--- src/rtl/dpwm_ref_ctrl_if.sv ---
`timescale 1ns/1ps
// rtl/dpwm_ref_ctrl_if.sv - duty target request handshake into dpwm_ref_ctrl
interface dpwm_ref_ctrl_if #(
    parameter int REF_W = 4
);
    logic             target_valid;
    logic [REF_W-1:0] target;
    logic             target_ready;

    modport master (
        output target_valid,
        output target,
        input  target_ready
    );

    modport slave (
        input  target_valid,
        input  target,
        output target_ready
    );
endinterface

--- src/rtl/dpwm_ref_ctrl.sv ---
`timescale 1ns/1ps
// rtl/dpwm_ref_ctrl.sv - soft-start / duty-reference sequencer for the DPWM Ref input
// Ref moves one LSB per step interval, only on the edge that wraps the PWM period counter.
module dpwm_ref_ctrl #(
    parameter int REF_W        = 4,
    parameter int STEP_PERIODS = 1,
    parameter int MAX_REF      = 15
) (
    input  logic             f_in,
    input  logic             rst,
    input  logic             en,
    dpwm_ref_ctrl_if.slave   tgt_bus,
    output logic [REF_W-1:0] Ref,
    output logic             period_start,
    output logic             ramping,
    output logic             at_target
);

    localparam int                SCNT_W    = (STEP_PERIODS > 1) ? $clog2(STEP_PERIODS) : 1;
    localparam logic [REF_W-1:0]  PCNT_LAST = {REF_W{1'b1}};
    localparam logic [REF_W-1:0]  REF_ONE   = REF_W'(1);
    localparam logic [REF_W-1:0]  MAX_REF_L = REF_W'(MAX_REF);
    localparam logic [SCNT_W-1:0] SCNT_LAST = SCNT_W'(STEP_PERIODS - 1);
    localparam logic [SCNT_W-1:0] SCNT_ONE  = SCNT_W'(1);

    typedef enum logic [1:0] {
        ST_OFF      = 2'd0,
        ST_RUN      = 2'd1,
        ST_SHUTDOWN = 2'd2
    } state_t;

    state_t            r_state;
    state_t            w_state_nxt;
    logic [REF_W-1:0]  r_pcnt;
    logic [SCNT_W-1:0] r_scnt;
    logic [REF_W-1:0]  r_tgt;
    logic [REF_W-1:0]  r_ref;
    logic [REF_W-1:0]  w_tgt_nxt;
    logic [REF_W-1:0]  w_ref_nxt;
    logic [REF_W-1:0]  w_target_clamped;
    logic              w_pwrap;
    logic              w_step;
    logic              w_accept;

    assign w_pwrap          = (r_pcnt == PCNT_LAST);
    assign w_step           = w_pwrap && (r_scnt == SCNT_LAST);
    assign w_accept         = tgt_bus.target_valid && (r_state == ST_RUN);
    assign w_target_clamped = (tgt_bus.target > MAX_REF_L) ? MAX_REF_L : tgt_bus.target;

    // Period and step-interval counters run in every state, OFF included.
    always_ff @(posedge f_in or posedge rst) begin
        if (rst) begin
            r_pcnt <= '0;
            r_scnt <= '0;
        end else begin
            r_pcnt <= r_pcnt + REF_ONE;
            if (w_pwrap) begin
                r_scnt <= (r_scnt == SCNT_LAST) ? '0 : (r_scnt + SCNT_ONE);
            end
        end
    end

    always_ff @(posedge f_in or posedge rst) begin
        if (rst) begin
            r_state <= ST_OFF;
            r_tgt   <= '0;
            r_ref   <= '0;
        end else begin
            r_state <= w_state_nxt;
            r_tgt   <= w_tgt_nxt;
            r_ref   <= w_ref_nxt;
        end
    end

    // The step always compares against the registered tgt, so a target accepted
    // on a step edge only takes effect from the following step edge.
    always_comb begin
        w_state_nxt = r_state;
        w_tgt_nxt   = r_tgt;
        w_ref_nxt   = r_ref;

        if (w_step) begin
            if (r_ref < r_tgt) begin
                w_ref_nxt = r_ref + REF_ONE;
            end else if (r_ref > r_tgt) begin
                w_ref_nxt = r_ref - REF_ONE;
            end
        end

        case (r_state)
            ST_OFF: begin
                w_tgt_nxt = '0;
                w_ref_nxt = '0;
                if (en) begin
                    w_state_nxt = ST_RUN;
                end
            end
            ST_RUN: begin
                if (!en) begin
                    w_state_nxt = ST_SHUTDOWN;
                    w_tgt_nxt   = '0;
                end else if (w_accept) begin
                    w_tgt_nxt = w_target_clamped;
                end
            end
            ST_SHUTDOWN: begin
                w_tgt_nxt = '0;
                if (en) begin
                    w_state_nxt = ST_RUN;
                end else if (w_step && (r_ref <= REF_ONE)) begin
                    w_state_nxt = ST_OFF;
                end
            end
            default: begin
                w_state_nxt = ST_OFF;
                w_tgt_nxt   = '0;
                w_ref_nxt   = '0;
            end
        endcase
    end

    assign tgt_bus.target_ready = (r_state == ST_RUN);
    assign Ref                  = r_ref;
    assign period_start         = (r_pcnt == '0);
    assign ramping              = (r_state != ST_OFF) && (r_ref != r_tgt);
    assign at_target            = (r_state == ST_RUN) && (r_ref == r_tgt);

endmodule

--- src/flat_wrapper.sv ---
// flat-port wrapper written by rule: the top's interface ports become plain ports
module dpwm_ref_ctrl_flat 
#(
    parameter int REF_W        = 4,
    parameter int STEP_PERIODS = 1,
    parameter int MAX_REF      = 15
)
  (f_in, rst, en, Ref, period_start, ramping, at_target, tgt_bus_target_valid, tgt_bus_target, tgt_bus_target_ready);
  dpwm_ref_ctrl_if #(.REF_W(REF_W)) tgt_bus_i ();
  input  logic f_in;
  input  logic rst;
  input  logic en;
  output logic [REF_W-1:0] Ref;
  output logic period_start;
  output logic ramping;
  output logic at_target;
  input wire logic [$bits(tgt_bus_i.target_valid)-1:0] tgt_bus_target_valid;
  input wire logic [$bits(tgt_bus_i.target)-1:0] tgt_bus_target;
  output wire logic [$bits(tgt_bus_i.target_ready)-1:0] tgt_bus_target_ready;
  assign tgt_bus_i.target_valid = tgt_bus_target_valid;
  assign tgt_bus_i.target = tgt_bus_target;
  assign tgt_bus_target_ready = tgt_bus_i.target_ready;
  dpwm_ref_ctrl #(.REF_W(REF_W), .STEP_PERIODS(STEP_PERIODS), .MAX_REF(MAX_REF)) u_core (.f_in(f_in), .rst(rst), .en(en), .tgt_bus(tgt_bus_i), .Ref(Ref), .period_start(period_start), .ramping(ramping), .at_target(at_target));
endmodule
--- config.mk ---
export PLATFORM = asap7
export DESIGN_NAME = dpwm_ref_ctrl_flat
export DESIGN_NICKNAME = d
export VERILOG_FILES = /design/src/rtl/dpwm_ref_ctrl_if.sv /design/src/rtl/dpwm_ref_ctrl.sv /design/src/flat_wrapper.sv
export SDC_FILE = /design/constraint.sdc
export NUM_CORES = 1
export LEC_CHECK = 0
export ABC_CLOCK_PERIOD_IN_PS = 510
export BUFFER_PORTS_ARGS = -buffer_cell BUFx2_ASAP7_75t_R
export CORE_MARGIN = 1
export CORE_UTILIZATION = 35
export CORNER = TC
export DETAILED_ROUTE_END_ITERATION = 12
export PLACE_DENSITY = 0.6
export SKIP_LAST_GASP = 1
export SLEW_MARGIN = 20
export SYNTH_ARGS = -nofsm -noshare
export SYNTH_HDL_FRONTEND = slang
export SYNTH_SLANG_ARGS = --single-unit
--- constraint.sdc ---
# times in ps, capacitances in fF
create_clock -name f_in -period 510 [get_ports f_in]
set_input_delay 25.5 -clock f_in [delete_from_list [all_inputs] [get_ports f_in]]
set_output_delay 25.5 -clock f_in [all_outputs]
set_load 0.5 [all_outputs]
--- asap7_excerpts/config.mk ---
# Excerpt of asap7/config.mk
# The design's config.mk overrides what is set with ?=.
export DONT_USE_CELLS          = *x1p*_ASAP7* *xp*_ASAP7*
export DONT_USE_CELLS          += SDF* ICG*
export MIN_ROUTING_LAYER       ?= M2
export MIN_CLK_ROUTING_LAYER   ?= M4
export MAX_ROUTING_LAYER       ?= M7
--- asap7_excerpts/tech.lef ---
# Excerpt of asap7/lef/asap7_tech_1x_201209.lef
LAYER M2
  TYPE ROUTING ;
  DIRECTION HORIZONTAL ;
  WIDTH 0.018 ;
  PITCH 0.045 0.036 ;
END M2
LAYER M3
  TYPE ROUTING ;
  DIRECTION VERTICAL ;
  PITCH 0.036 ;
  WIDTH 0.018 ;
END M3
LAYER M4
  TYPE ROUTING ;
  DIRECTION HORIZONTAL ;
  PITCH 0.048 ;
  WIDTH 0.024 ;
END M4
LAYER M5
  TYPE ROUTING ;
  DIRECTION VERTICAL ;
  PITCH 0.048 ;
  WIDTH 0.024 ;
END M5
LAYER M6
  TYPE ROUTING ;
  DIRECTION HORIZONTAL ;
  PITCH 0.064 ;
  WIDTH 0.032 ;
END M6
LAYER M7
  TYPE ROUTING ;
  DIRECTION VERTICAL ;
  PITCH 0.064 ;
  WIDTH 0.032 ;
  TYPE ROUTING ;
  DIRECTION VERTICAL ;
END M7
# Excerpt of asap7/lef/asap7sc7p5t_28_R_1x_220121a.lef
SITE asap7sc7p5t
  CLASS CORE ;
  SIZE 0.054 BY 0.270 ;
END asap7sc7p5t
--- asap7_excerpts/setRC.tcl ---
# Excerpt of asap7/setRC.tcl
# kohm/um and fF/um, for estimates until the routed wires are extracted.
set_layer_rc -layer M2 -resistance 4.62311E-02 -capacitance 1.84542E-01
set_layer_rc -layer M3 -resistance 3.63251E-02 -capacitance 1.53955E-01
set_layer_rc -layer M4 -resistance 2.03083E-02 -capacitance 1.89434E-01
set_layer_rc -layer M5 -resistance 1.93005E-02 -capacitance 1.71593E-01
set_layer_rc -layer M6 -resistance 1.18619E-02 -capacitance 1.76146E-01
set_layer_rc -layer M7 -resistance 1.25311E-02 -capacitance 1.47030E-01
set_wire_rc -signal -resistance 3.23151E-02 -capacitance 1.73323E-01
set_wire_rc -clock -resistance 5.13971E-02 -capacitance 1.44549E-01
--- asap7_excerpts/cells.lib ---
/* An excerpt, not the whole library; the values are those that the flow read. It holds, for a
   selection of cell families, the type with the most instances after synthesis of the first run. It
   also covers part of the worst setup path after synthesis of the first run. Delay tables are given
   for some arcs of that path, cut to the rows and columns near its slews and loads. Of an arc's
   conditions, only those that set its delay on the path are kept. Units and nominal conditions, the
   same in each file, are given once. Everything else is left out. */
/* asap7/lib/NLDM/asap7sc7p5t_AO_RVT_TT_nldm_211120.lib.gz */
library (asap7sc7p5t_AO_RVT_TT_nldm_211120) {
  delay_model : table_lookup;
  capacitive_load_unit (1,ff);
  leakage_power_unit : "1pW";
  time_unit : "1ps";
  voltage_unit : "1V";
  input_threshold_pct_fall : 50;
  input_threshold_pct_rise : 50;
  nom_temperature : 25;
  nom_voltage : 0.7;
  output_threshold_pct_fall : 50;
  output_threshold_pct_rise : 50;
  slew_lower_threshold_pct_fall : 10;
  slew_lower_threshold_pct_rise : 10;
  slew_upper_threshold_pct_fall : 90;
  slew_upper_threshold_pct_rise : 90;
  operating_conditions (PVT_0P7V_25C) {
    process : 1;
    temperature : 25;
    voltage : 0.7;
  }
  lu_table_template (delay_template_7x7_x1) {
    variable_1 : input_net_transition;
    variable_2 : total_output_net_capacitance;
  }
  cell (AO32x1_ASAP7_75t_R) {
    area : 0.11664;
    pin (Y) {
      direction : output;
      function : "(A1 * A2 * A3) + (B1 * B2)";
      timing () {
        related_pin : "A1";
        timing_sense : positive_unate;
        timing_type : combinational;
        when : "(A2 * A3 * B1 * !B2)";
        cell_fall (delay_template_7x7_x1) {
          index_1 ("5, 10");
          index_2 ("1.44, 2.88, 5.76");
          values ( \
            "30.087, 35.7559, 45.7711", \
            "31.2992, 36.9718, 46.9975" \
          );
        }
      }
    }
    pin (A1) {
      direction : input;
      capacitance : 0.502399;
      rise_capacitance : 0.498511;
      fall_capacitance : 0.502399;
    }
    pin (A2) {
      direction : input;
      capacitance : 0.416872;
      rise_capacitance : 0.416872;
      fall_capacitance : 0.413182;
    }
    pin (A3) {
      direction : input;
      capacitance : 0.465327;
      rise_capacitance : 0.465327;
      fall_capacitance : 0.461051;
    }
    pin (B1) {
      direction : input;
      capacitance : 0.443051;
      rise_capacitance : 0.443051;
      fall_capacitance : 0.443037;
    }
    pin (B2) {
      direction : input;
      capacitance : 0.401133;
      rise_capacitance : 0.401133;
      fall_capacitance : 0.395474;
    }
  }
}
/* asap7/lib/NLDM/asap7sc7p5t_INVBUF_RVT_TT_nldm_220122.lib.gz */
library (asap7sc7p5t_INVBUF_RVT_TT_nldm_211120) {
  cell (INVx1_ASAP7_75t_R) {
    area : 0.04374;
    leakage_power () {
      value : 51.1588;
    }
    pin (Y) {
      direction : output;
      function : "!A";
    }
    pin (A) {
      direction : input;
      capacitance : 0.619928;
      rise_capacitance : 0.619928;
      fall_capacitance : 0.619647;
    }
  }
}
/* asap7/lib/NLDM/asap7sc7p5t_OA_RVT_TT_nldm_211120.lib.gz */
library (asap7sc7p5t_OA_RVT_TT_nldm_211120) {
  lu_table_template (delay_template_7x7_x1) {
    variable_1 : input_net_transition;
    variable_2 : total_output_net_capacitance;
  }
  cell (OA211x2_ASAP7_75t_R) {
    area : 0.11664;
    leakage_power () {
      value : 158.446;
    }
    pin (Y) {
      direction : output;
      function : "(A1 * B * C) + (A2 * B * C)";
      timing () {
        related_pin : "B";
        timing_sense : positive_unate;
        timing_type : combinational;
        when : "(A1 * A2 * C)";
        cell_fall (delay_template_7x7_x1) {
          index_1 ("10, 20, 40");
          index_2 ("1.44, 2.88");
          values ( \
            "36.8354, 40.8781", \
            "40.1358, 44.159", \
            "47.7278, 51.6978" \
          );
        }
      }
    }
    pin (A1) {
      direction : input;
      capacitance : 0.488092;
      rise_capacitance : 0.483123;
      fall_capacitance : 0.488092;
    }
    pin (A2) {
      direction : input;
      capacitance : 0.516908;
      rise_capacitance : 0.516651;
      fall_capacitance : 0.516908;
    }
    pin (B) {
      direction : input;
      capacitance : 0.393812;
      rise_capacitance : 0.393812;
      fall_capacitance : 0.387549;
    }
    pin (C) {
      direction : input;
      capacitance : 0.404454;
      rise_capacitance : 0.404454;
      fall_capacitance : 0.395856;
    }
  }
  cell (OAI21x1_ASAP7_75t_R) {
    area : 0.11664;
    pin (Y) {
      direction : output;
      function : "(!A1 * !A2) + (!B)";
      timing () {
        related_pin : "A2";
        timing_sense : negative_unate;
        timing_type : combinational;
        cell_rise (delay_template_7x7_x1) {
          index_1 ("10, 20, 40");
          index_2 ("0.72, 1.44, 2.88");
          values ( \
            "11.6909, 14.5349, 20.1832", \
            "14.1583, 17.2087, 22.8561", \
            "17.7709, 21.4119, 27.9083" \
          );
        }
      }
    }
    pin (A1) {
      direction : input;
      capacitance : 1.1124;
      rise_capacitance : 1.1124;
      fall_capacitance : 1.09705;
    }
    pin (A2) {
      direction : input;
      capacitance : 0.952497;
      rise_capacitance : 0.952497;
      fall_capacitance : 0.952422;
    }
    pin (B) {
      direction : input;
      capacitance : 1.25069;
      rise_capacitance : 1.24855;
      fall_capacitance : 1.25069;
    }
  }
}
/* asap7/lib/NLDM/asap7sc7p5t_SEQ_RVT_TT_nldm_220123.lib */
library (asap7sc7p5t_SEQ_RVT_TT_nldm_220123) {
  lu_table_template (delay_template_7x7) {
    variable_1 : input_net_transition;
    variable_2 : total_output_net_capacitance;
  }
  cell (DFFASRHQNx1_ASAP7_75t_R) {
    area : 0.37908;
    leakage_power () {
      value : 288.555;
    }
    pin (QN) {
      direction : output;
      function : "IQN";
      timing () {
        related_pin : "CLK";
        timing_sense : non_unate;
        timing_type : rising_edge;
        cell_fall (delay_template_7x7) {
          index_1 ("5, 10, 20");
          index_2 ("5.76, 11.52");
          values ( \
            "80.6453, 102.26", \
            "82.3745, 103.994", \
            "85.7377, 107.359" \
          );
        }
      }
    }
    pin (CLK) {
      direction : input;
      capacitance : 0.462899;
      rise_capacitance : 0.462899;
      fall_capacitance : 0.461096;
    }
    pin (D) {
      direction : input;
      capacitance : 0.561679;
      rise_capacitance : 0.561679;
      fall_capacitance : 0.558755;
    }
    pin (RESETN) {
      direction : input;
      capacitance : 0.73979;
      rise_capacitance : 0.73979;
      fall_capacitance : 0.737324;
    }
    pin (SETN) {
      direction : input;
      capacitance : 1.07945;
      rise_capacitance : 1.07724;
      fall_capacitance : 1.07945;
    }
    ff (IQN,IQNN) {
      clear : "!SETN";
      clocked_on : "CLK";
      next_state : "!D";
      preset : "!RESETN";
    }
  }
}
/* asap7/lib/NLDM/asap7sc7p5t_SIMPLE_RVT_TT_nldm_211120.lib.gz */
library (asap7sc7p5t_SIMPLE_RVT_TT_nldm_211120) {
  lu_table_template (delay_template_7x7_x1) {
    variable_1 : input_net_transition;
    variable_2 : total_output_net_capacitance;
  }
  cell (AND2x2_ASAP7_75t_R) {
    area : 0.08748;
    leakage_power () {
      value : 149.786;
    }
    pin (Y) {
      direction : output;
      function : "(A * B)";
    }
    pin (A) {
      direction : input;
      capacitance : 0.483326;
      rise_capacitance : 0.483326;
      fall_capacitance : 0.470103;
    }
    pin (B) {
      direction : input;
      capacitance : 0.526322;
      rise_capacitance : 0.526025;
      fall_capacitance : 0.526322;
    }
  }
  cell (AND2x4_ASAP7_75t_R) {
    area : 0.1458;
    pin (Y) {
      direction : output;
      function : "(A * B)";
      timing () {
        related_pin : "B";
        timing_sense : positive_unate;
        timing_type : combinational;
        cell_fall (delay_template_7x7_x1) {
          index_1 ("20, 40");
          index_2 ("2.88, 5.76, 11.52");
          values ( \
            "23.5853, 26.6441, 31.7598", \
            "29.9107, 33.0329, 38.357" \
          );
        }
      }
    }
    pin (A) {
      direction : input;
      capacitance : 1.02282;
      rise_capacitance : 1.02282;
      fall_capacitance : 1.00014;
    }
    pin (B) {
      direction : input;
      capacitance : 0.986417;
      rise_capacitance : 0.98545;
      fall_capacitance : 0.986417;
    }
  }
  cell (NAND2x1_ASAP7_75t_R) {
    area : 0.08748;
    leakage_power () {
      value : 91.2355;
    }
    pin (Y) {
      direction : output;
      function : "(!A) + (!B)";
    }
    pin (A) {
      direction : input;
      capacitance : 0.990183;
      rise_capacitance : 0.990183;
      fall_capacitance : 0.953971;
    }
    pin (B) {
      direction : input;
      capacitance : 0.990331;
      rise_capacitance : 0.988843;
      fall_capacitance : 0.990331;
    }
  }
  cell (OR4x1_ASAP7_75t_R) {
    area : 0.10206;
    pin (Y) {
      direction : output;
      function : "(A) + (B) + (C) + (D)";
      timing () {
        related_pin : "D";
        timing_sense : positive_unate;
        timing_type : combinational;
        cell_fall (delay_template_7x7_x1) {
          index_1 ("10, 20, 40");
          index_2 ("0.72, 1.44, 2.88");
          values ( \
            "37.6846, 41.7428, 48.3407", \
            "39.549, 43.6281, 50.2253", \
            "42.9612, 47.0284, 53.5922" \
          );
        }
      }
    }
    pin (A) {
      direction : input;
      capacitance : 0.596175;
      rise_capacitance : 0.596175;
      fall_capacitance : 0.592498;
    }
    pin (B) {
      direction : input;
      capacitance : 0.551855;
      rise_capacitance : 0.541074;
      fall_capacitance : 0.551855;
    }
    pin (C) {
      direction : input;
      capacitance : 0.547777;
      rise_capacitance : 0.537029;
      fall_capacitance : 0.547777;
    }
    pin (D) {
      direction : input;
      capacitance : 0.567232;
      rise_capacitance : 0.554792;
      fall_capacitance : 0.567232;
    }
  }
  cell (XNOR2x1_ASAP7_75t_R) {
    area : 0.17496;
    pin (Y) {
      direction : output;
      function : "(A * B) + (!A * !B)";
      timing () {
        related_pin : "B";
        timing_sense : positive_unate;
        timing_type : combinational;
        when : "A";
        cell_fall (delay_template_7x7_x1) {
          index_1 ("20, 40, 80");
          index_2 ("1.44, 2.88");
          values ( \
            "25.1206, 29.5674", \
            "30.9651, 35.5032", \
            "39.0664, 43.6352" \
          );
        }
      }
    }
    pin (A) {
      direction : input;
      capacitance : 1.51956;
      rise_capacitance : 1.48636;
      fall_capacitance : 1.51956;
    }
    pin (B) {
      direction : input;
      capacitance : 1.51635;
      rise_capacitance : 1.50544;
      fall_capacitance : 1.51635;
    }
  }
}
Use of the excerpt's cells after synthesis of the first run
{"cell": "DFFASRHQNx1", "count": 14, "area_um2": 5.307}
{"cell": "INVx1", "count": 11, "area_um2": 0.481}
{"cell": "OA211x2", "count": 8, "area_um2": 0.933}
{"cell": "NAND2x1", "count": 7, "area_um2": 0.612}
{"cell": "AND2x2", "count": 6, "area_um2": 0.525}
{"cell": "XNOR2x1", "count": 3, "area_um2": 0.525}
{"cell": "OAI21x1", "count": 3, "area_um2": 0.350}
{"cell": "AND2x4", "count": 1, "area_um2": 0.146}
{"cell": "AO32x1", "count": 1, "area_um2": 0.117}
{"cell": "OR4x1", "count": 1, "area_um2": 0.102}
{"cell": "other types (24)", "count": 46, "area_um2": 5.351}
{"cell": "all cells", "count": 101, "area_um2": 14.449}

Slew, load and delay along the worst setup path after synthesis of the first run
No wires, ideal clock.
{"block": "synth_path_start", "path_kind": "flip-flop to flip-flop", "launch_clk_at_ps": 0.0}
{"cell": "DFFASRHQNx1", "pins": "CLK -> QN", "edge_in_out": "rise -> fall", "in_slew_ps": 0.0, "load_fF": 5.89, "cell_delay_ps": 79.4}
{"cell": "XNOR2x1", "pins": "B -> Y", "edge_in_out": "fall -> fall", "in_slew_ps": 57.2, "load_fF": 1.53, "cell_delay_ps": 34.7}
{"cell": "AND2x4", "pins": "B -> Y", "edge_in_out": "fall -> fall", "in_slew_ps": 23.3, "load_fF": 1.80, "cell_delay_ps": 23.5}
{"cell": "AO32x1", "pins": "A1 -> Y", "edge_in_out": "fall -> fall", "in_slew_ps": 8.2, "load_fF": 3.11, "cell_delay_ps": 37.3}
{"cell": "OR4x1", "pins": "D -> Y", "edge_in_out": "fall -> fall", "in_slew_ps": 27.2, "load_fF": 0.39, "cell_delay_ps": 38.9}
{"cell": "OA211x2", "pins": "B -> Y", "edge_in_out": "fall -> fall", "in_slew_ps": 11.7, "load_fF": 0.95, "cell_delay_ps": 36.0}
{"cell": "OAI21x1", "pins": "A2 -> Y", "edge_in_out": "fall -> rise", "in_slew_ps": 13.9, "load_fF": 0.56, "cell_delay_ps": 12.0}
{"block": "synth_path_end", "t_arrival_ps": 261.9, "required_ps": 482.1, "slack_ps": 220.3}

==> results.md, run 1 <==
* First-pass GRT wire length at 417 um
* PostCTS Resize Cnt at 0
* Routed wire length at 249 um
* Setup crit end kind: register
* Syn Area/Cell at 0.143 sq um
* Crit path launch type: register
* R2R Setup Slk at 195 ps
* Clock power frac at 0.322
* RSZ-0062 raised after global routing: no
* Clock skew at 3.40 ps
* Logic pwr share at 0.326
* Outcome: finished, final reports clean
* H-tree depth at 1
* Register area share after synthesis at 0.367
* I/O Pins at 16
* Crit Reg-Reg Endpoint: u_core.Ref[2]
* Clk buf depth at 2
* Gr ovfl total at 0
* Switching Share at 0.342
* Number of DRC markers in iteration 0 at 61
* Worst EP arrival at 341 ps
* Synth async-reset ratio at 1.00
* Commonest non-fill, non-tap cell in the layout: BUFx2
* Max-cap violations at 0
* Final setup violation count at 0
* Root buffer cell: BUFx2
* WHS at 5.21 ps
* Final worst setup slack at 195 ps
* Count of pins over their slew limit at 0
* Sum of net half-perimeters after detailed placement at 192 um
* Worst-Margin Slew at 115 ps
* Height of the die at 8.43 um
* Fin. Hold Viols at 0
* Num rows at 23
* Area growth syn-to-layout at 20.4%
* Top FF cell, synth: DFFASRHQNx1
* Leakage at 0.0130 uW
* Via Count at 958
* Setup crit start: u_core.Ref[1]
* Worst Hold Class: input port to async pin
* Post-route ant nets at 0
* #FFs+latches synth at 14
* Initial Utilization at 0.365
* Cell count after synthesis at 101
* Antenna cell count at 0
* Largest net degree at the start of global routing at 15
* Reg2reg start: u_core.Ref[1]
* Vias per cell at 5.44
* Sum Neg Setup Slack at 0 ps
* DRT Pass-1 Iters at 2
* Setup repair bufs after CTS at 0
* Final period util at 0.617
* Pre-CTS setup slack at 193 ps
* RePlAce Congestion at 0.497
* Port bufs at 15
* Synth unique cells at 34
* Most frequent cells in the layout: BUFx2, DFFASRHQNx1, TIEHIx1
* CTS tree: done
* Post-synthesis cell area at 14.4 sq um
* Die X at 8.43 um
* Die ar. at 71.0 sq um
* Seq pwr share at 0.352
* Slew headroom at 0.640
* Final Critical Period at 315 ps
* Internal power at 46.8 uW
* CTS Buf Count at 3
* Pwr dens at 4100 nW/um^2
* Fmax at 3180 MHz
* Critical path data required time at 537 ps
* Worst reg2reg path depth at 6
* Synth area leader: DFFASRHQNx1
* Max IR drop VDD at 1.18 mV
* CP Class: register to register
* Clock slew at reported path FFs at 26 ps
* Vias in the first global route at 943
* Warnings from Yosys at 1
* Sw Pwr at 24.4 uW
* Share of layout cells above drive strength 1 at 0.400
* CTS Hold Bufs at 1
* Critical path endpoint: u_core.Ref[2]
* Nets@finish at 139
* Clock latency on the worst-skew pair at 42 ps
* Dominant cells by area after synthesis: DFFASRHQNx1, OA211x2, XOR2x2
* CTS Sinks at 14
* Top cell type's share of synthesized area at 0.367
* Drt drc at 0
* Total track usage at 0.0466
* Worst Path Max Fanout at 11
* Core ar. at 39.6 sq um
* WL/cell at 1.41 um
[how the worst min path moves through the flow]
stage,depth (start not counted),end,from
3_3_place_gp,2,u_core.r_state[1],en
4_1_cts,3,u_core.r_state[1],en
2_1_floorplan,1,u_core.r_state[1],en
5_1_grt,3,u_core.r_state[1],en
3_5_place_dp,2,u_core.r_state[1],en
6_report,2,u_core.r_tgt[0],rst
[metrics by stage]
| stage | utilization | total power (uW) | cells | instance area [sq um] |
|---|---|---|---|---|
| 3_3_place_gp | 0.428 | 48.6 | 171 | 16.9 |
| 4_1_cts | 0.440 | 71.9 | 176 | 17.4 |
| 6_report | 0.440 | 71.3 | 176 | 17.4 |
| 3_5_place_dp | 0.428 | 48.8 | 171 | 16.9 |
| 5_1_grt | 0.440 | 74.1 | 176 | 17.4 |
| 2_1_floorplan | - | 45.3 | 114 | 15.0 |
[kinds of logic after synthesis]
family | Yosys count | synth area share
AO/OA/AOI/OAI | 27 | 0.233
buffers and inverters | 18 | 0.0858
other | 1 | 0.00303
flip-flops | 14 | 0.367
AND/OR/NAND/NOR | 32 | 0.208
XOR/XNOR | 9 | 0.103
[registers in the layout, summed over array words and instances (netlist names)]
name / count
u_core.r_pcnt: 4
u_core.r_tgt: 4
u_core.r_state: 2
u_core.Ref: 4
[metal layers]
| layer | track usage | wire [um] | up-vias |
|---|---|---|---|
| M1 | - | - | 385 |
| M2 | 0.0965 | 97 | 535 |
| M3 | 0.0963 | 128 | 32 |
| M4 | 0.0192 | 18 | 6 |
| M5 | 0.0158 | 4 | 0 |
| M6 | 0 | 0 | 0 |
| M7 | 0 | 0 | - |
[cell usage after synthesis, types with 2 or more instances]
| cell type | instances |
|---|---|
| NOR2x1 | 4 |
| OA21x2 | 3 |
| AO21x1 | 3 |
| DFFASRHQNx1 | 14 |
| INVx3 | 2 |
| OA211x2 | 8 |
| BUFx6f | 3 |
| XNOR2x2 | 2 |
| AND3x1 | 2 |
| OAI21x1 | 3 |
| NAND2x1 | 7 |
| AND4x1 | 2 |
| AOI21x1 | 2 |
| XOR2x2 | 4 |
| AND2x2 | 6 |
| XNOR2x1 | 3 |
| INVx1 | 11 |
| OR3x1 | 6 |
[cell type report]
class / instances / area [sq um]
fillers: 208 / 22.2
multi-input cells: 68 / 7.86
flip-flops and latches: 14 / 5.31
well taps: 46 / 1.34
repair buffers: 16 / 1.17
inverters: 14 / 0.714
tie cells: 14 / 0.612
clock buffers: 4 / 0.394
[power groups by stage]
stage / Sequential, uW / Clock (uW) / Combinational [uW]
4_1_cts: 25.1 / 23.5 / 23.3
3_5_place_dp: 25.7 / 0 / 23.0
5_1_grt: 25.3 / 24.4 / 24.4
6_report: 25.1 / 23.0 / 23.2
2_1_floorplan: 24.1 / 0 / 21.2
3_3_place_gp: 25.7 / 0 / 22.9
[critical path: stages, from the launching register on]
cell         delay, ps
DFFASRHQNx1         96
INVx1               35
AO211x2             32
AO32x1              45
OR4x1               41
OA211x2             37
OAI21x1             12
(Power assumes the default switching activity.)
==> inputs of run 2 (changes only) <==
--- a/config.mk
+++ b/config.mk
@@ -5,7 +5,7 @@
 export SDC_FILE = /design/constraint.sdc
 export NUM_CORES = 1
 export LEC_CHECK = 0
-export ABC_CLOCK_PERIOD_IN_PS = 510
+export ABC_CLOCK_PERIOD_IN_PS = 291
 export BUFFER_PORTS_ARGS = -buffer_cell BUFx2_ASAP7_75t_R
 export CORE_MARGIN = 1
 export CORE_UTILIZATION = 35
==> constraint.sdc (replaced) <==
# times in ps, capacitances in fF
create_clock -name f_in -period 291 [get_ports f_in]
set_input_delay 14.55 -clock f_in [delete_from_list [all_inputs] [get_ports f_in]]
set_output_delay 14.55 -clock f_in [all_outputs]
set_load 0.5 [all_outputs]
==> results.md, run 2 (synthesis gave the netlist of run 1 again) <==
* Outcome: finished, final reports clean
* H-tree depth at 1
* CP Class: register to register
* PostCTS Resize Cnt at 0
* Die ar. at 71.0 sq um
* Drt drc at 0
* Final Cell Area at 18.7 sq um
* I/O Pins at 16
* Core ar. at 39.6 sq um
* First-pass GRT wire length at 439 um
* Area growth syn-to-layout at 29.5%
* Top Family by Delay on Critical Path: compound AO/OA/AOI/OAI gates
* Logic pwr share at 0.368
* Seq pwr share at 0.322
* Clock power frac at 0.310
* Max IR drop VDD at 1.63 mV
* Internal power at 86.3 uW
* Final period util at 0.973
* RePlAce Congestion at 0.501
* Number of DRC markers in iteration 0 at 11
* CTS tree: done
* Routed wire length at 254 um
* Most frequent cells in the layout: BUFx2, DFFASRHQNx1, TIEHIx1
* Via Count at 1,022
* RSZ-0062 raised after global routing: no
* Post-route ant nets at 0
* Crit path launch type: register
* Sum of net half-perimeters after detailed placement at 203 um
* DP Cell Count at 181
* Commonest non-fill, non-tap cell in the layout: BUFx2
* Final setup violation count at 0
* Clk buf depth at 2
* Wire length on M4 at 18 um
* Num rows at 23
* Clock slew at reported path FFs at 27 ps
* Final Critical Period at 283 ps
* Pwr dens at 6960 nW/um^2
* CTS Buf Count at 3
* Vias in the first global route at 1,041
* Max-cap violations at 0
* CTS Sinks at 14
* M2 wire length at 104 um
* Switching Share at 0.337
* Worst EP arrival at 322 ps
* DRT Pass-1 Iters at 2
* Total track usage at 0.0492
* Worst Path Max Fanout at 7
* Fin. Hold Viols at 0
* Initial Utilization at 0.365
* Leakage at 0.0152 uW
* Antenna cell count at 0
* Critical path data required time at 330 ps
* Worst-Margin Slew at 117 ps
* Vias per cell at 5.32
* Fmax at 3530 MHz
* Post-Route Utilization at 0.473
* Clock latency on the worst-skew pair at 42 ps
* WL M3 at 126 um
* Share of layout cells above drive strength 1 at 0.466
* Fill count at 219
* Slew headroom at 0.635
* Nets@finish at 155
* Worst path bufs/invs at 2
* Layout Cells excl Fill at 192
* WL/cell at 1.32 um
* Die X at 8.43 um
* Port bufs at 15
* Gr ovfl total at 0
* Worst Hold Class: input port to register
* Sw Pwr at 43.9 uW
* Largest net degree at the start of global routing at 15
* Clock skew at 3.90 ps
* Slowest CP cell: DFFASRHQNx1
* CP Cell Sequence: INVx4 > AO211x2 > AO32x1 > BUFx3 > OA22x2 > OA211x2 > AO21x1
* Sum Neg Setup Slack at 0 ps
* Placed cell area at 17.8 sq um
* Root buffer cell: BUFx2
* CP max stage delay at 88 ps
* Setup crit end kind: register
* Height of the die at 8.43 um
* Count of pins over their slew limit at 0
==> run 2: worst reg2reg max path: stages (launching register included) <==
cell	delay, ps
DFFASRHQNx1	88
INVx4	21
AO211x2	29
AO32x1	37
BUFx3	24
OA22x2	27
OA211x2	32
AO21x1	23
==> run 2: worst paths after layout <==
check,depth (start not counted),slack [ps],start,end
max,7,8,u_core.Ref[0],u_core.Ref[3]
min,3,4,en,u_core.r_state[0]
max reg2reg,7,8,u_core.Ref[0],u_core.Ref[3]
min reg2reg,1,69,u_core.r_pcnt[0],u_core.r_pcnt[0]
max in group asynchronous,3,253,rst,u_core.Ref[0]
min in group asynchronous,3,11,rst,u_core.r_pcnt[1]
==> run 2: final cells by class <==
cell class / count / area [sq um] / area share
multi-input combinational: 68 / 7.86 / 0.420
sequential: 14 / 5.31 / 0.284
timing repair buffer: 32 / 2.48 / 0.133
tap: 46 / 1.34 / 0.0717
inverter: 14 / 0.714 / 0.0382
tie: 14 / 0.612 / 0.0327
clock buffer: 4 / 0.394 / 0.0210
==> run 2: power by group through the flow <==
stage	Sequential [uW]	Clock, uW	Combinational [uW]
after CTS	42.0	41.3	48.0
final	42.0	40.3	47.9
after global routing	42.3	42.6	50.5
after global placement	43.1	0	46.2
after floorplan	42.2	0	37.1
after detailed placement	43.1	0	46.4
==> run 2: metal layers <==
metal,part of all wire,GRT usage,up-vias
M2,0.41,0.109,562
M5,0.016,0.0145,0
M1,-,-,416
M6,0,0,0
M4,0.071,0.0186,6
M7,0,0,-
M3,0.50,0.0987,38
==> run 2: through the flow <==
stage	hold WS, ps	worst slack (ps)	total power, uW
final	3.86	7.83	130
after global routing	1.22	0.333	135
after CTS	0.233	6.91	131
after detailed placement	30.1	6.55	89.5
after global placement	29.3	7.48	89.3
after floorplan	9.16	1.25	79.3
==> run 2: repair_timing <==
item	4_1_cts	5_1_grt
setup buffers	0	0
hold buffers	6	1
endpoints found under the hold margin	19	1
==> inputs of run 3 (changes only) <==
--- a/config.mk
+++ b/config.mk
@@ -7,7 +7,7 @@
 export LEC_CHECK = 0
 export ABC_CLOCK_PERIOD_IN_PS = 291
 export BUFFER_PORTS_ARGS = -buffer_cell BUFx2_ASAP7_75t_R
-export CORE_MARGIN = 1
+export CORE_MARGIN = 1.5
 export CORE_UTILIZATION = 35
 export CORNER = TC
 export DETAILED_ROUTE_END_ITERATION = 12
==> results.md, run 3 (synthesis gave the netlist of run 1 again) <==
* Wire length on M4 at 23 um
* Clock power frac at 0.309
* WL/cell at 1.36 um
* H-tree depth at 1
* Drt drc at 0
* GR Util M4 at 0.0153
* Initial Utilization at 0.365
* RSZ-0062 raised after global routing: no
* Clock skew at 3.34 ps
* Final Critical Period at 284 ps
* Fmax at 3520 MHz
* Count of pins over their slew limit at 0
* Final setup violation count at 0
* Pre-CTS setup slack at 11.2 ps
* Antenna cell count at 0
* I/O Pins at 16
* Post-route ant nets at 0
* RePlAce Congestion at 0.498
* Gr ovfl total at 0
* Core ar. at 39.6 sq um
* Nets@finish at 154
* Max IR drop VDD at 1.74 mV
* Worst-Margin Slew at 120 ps
* Commonest non-fill, non-tap cell in the layout: BUFx2
* WL M3 at 123 um
* Setup crit start: u_core.Ref[2]
* Final worst setup slack at 7.25 ps
* Height of the die at 9.43 um
* HP Start: en
* CTS Sinks at 14
* Port bufs at 15
* CTS Buf Count at 3
* Fin. Hold Viols at 0
* M2 wire length at 104 um
* Internal power at 86.0 uW
* Clock slew at reported path FFs at 26 ps
* Hold path depth at 3
* Outcome: finished, final reports clean
* Clock latency on the worst-skew pair at 42 ps
* Via Count at 1,067
* CP Class: register to register
* Worst Path Max Fanout at 3
* Sum of net half-perimeters after detailed placement at 210 um
* Leakage at 0.0150 uW
* Crit path launch type: register
* Worst Hold Class: input port to register
* Worst EP arrival at 321 ps
* Most frequent cells in the layout: BUFx2, DFFASRHQNx1, TIEHIx1
* Die X at 9.43 um
* Sum Neg Setup Slack at 0 ps
* DRT Pass-1 Iters at 2
* PostCTS Resize Cnt at 0
* Grt M3 use at 0.0758
* Sw Pwr at 43.9 uW
* First-pass GRT wire length at 458 um
* M2 Use GR at 0.0853
* Slew headroom at 0.626
* Number of DRC markers in iteration 0 at 18
* Critical path data required time at 329 ps
* Vias in the first global route at 1,046
* Root buffer cell: BUFx2
* Area growth syn-to-layout at 28.9%
* Max-cap violations at 0
* Clk buf depth at 2
* Vias per cell at 5.59
* Worst reg2reg path depth at 7
* Reg2reg start: u_core.Ref[2]
* Die ar. at 88.8 sq um
* Logic pwr share at 0.370
* Pwr dens at 6980 nW/um^2
* Routed wire length at 260 um
* Setup crit end kind: register
* Final period util at 0.975
* Largest net degree at the start of global routing at 15
* Share of layout cells above drive strength 1 at 0.462
* CTS tree: done
* GRT busiest layer: M2
* Seq pwr share at 0.321
* Total track usage at 0.0394
* Switching Share at 0.338
* Num rows at 23
[run 3: critical path, stage by stage (launching register included)]
cell and delay [ps]:
DFFASRHQNx1 81, XNOR2x1 33, AND2x4 25, AO32x1 34, BUFx3 24, OA22x2 28
OA211x2 32, AO21x1 23
[run 3: worst paths after layout]
kind / slack (ps) / to
worst max-delay path: 7 / u_core.Ref[3]
worst min-delay path: 5 / u_core.r_state[0]
worst max register to register: 7 / u_core.Ref[3]
worst min register to register: 68 / u_core.r_pcnt[0]
max in group asynchronous: 252 / u_core.Ref[3]
min in group asynchronous: 12 / u_core.r_pcnt[0]
[run 3: metrics by stage]
| step | total power [uW] | instances | cell area (sq um) | hold slack (ps) | util |
|---|---|---|---|---|---|
| 6_report | 130 | 191 | 18.6 | 4.60 | 0.471 |
| 3_5_place_dp | 89.3 | 180 | 17.7 | 30.0 | 0.448 |
| 3_3_place_gp | 89.1 | 180 | 17.7 | 29.6 | 0.448 |
| 5_1_grt | 135 | 191 | 18.6 | 2.45 | 0.471 |
| 4_1_cts | 131 | 191 | 18.6 | 3.88 | 0.471 |
| 2_1_floorplan | 79.3 | 114 | 15.0 | 9.16 | - |
[run 3: power by group through the flow]
stage / Clock [uW] / Combinational (uW) / Sequential [uW]
after floorplan: 0 / 37.1 / 42.2
after detailed placement: 0 / 46.4 / 42.9
final: 40.2 / 48.0 / 41.7
after global placement: 0 / 46.2 / 42.9
after global routing: 42.2 / 50.8 / 42.0
after CTS: 40.8 / 48.2 / 41.8
[run 3: routing by layer]
metal	vias to the layer above	part of all wire
M1	413	-
M2	595	0.40
M3	51	0.47
M4	8	0.088
M5	0	0.031
M6	0	0
M7	-	0
[run 3: final cells by class]
type	count	area, sq um
well taps	46	1.34
tie cells	14	0.612
flip-flops and latches	14	5.31
multi-input cells	68	7.86
inverters	14	0.714
repair buffers	31	2.39
clock buffers	4	0.394
fillers	220	21.0
[run 3: timing repair]
action | 4_1_cts | 5_1_grt
hold endpoints to repair | 20 | 0
hold buffers | 7 | 0
setup buffers | 0 | 0
setup endpoints to repair | 0 | 1
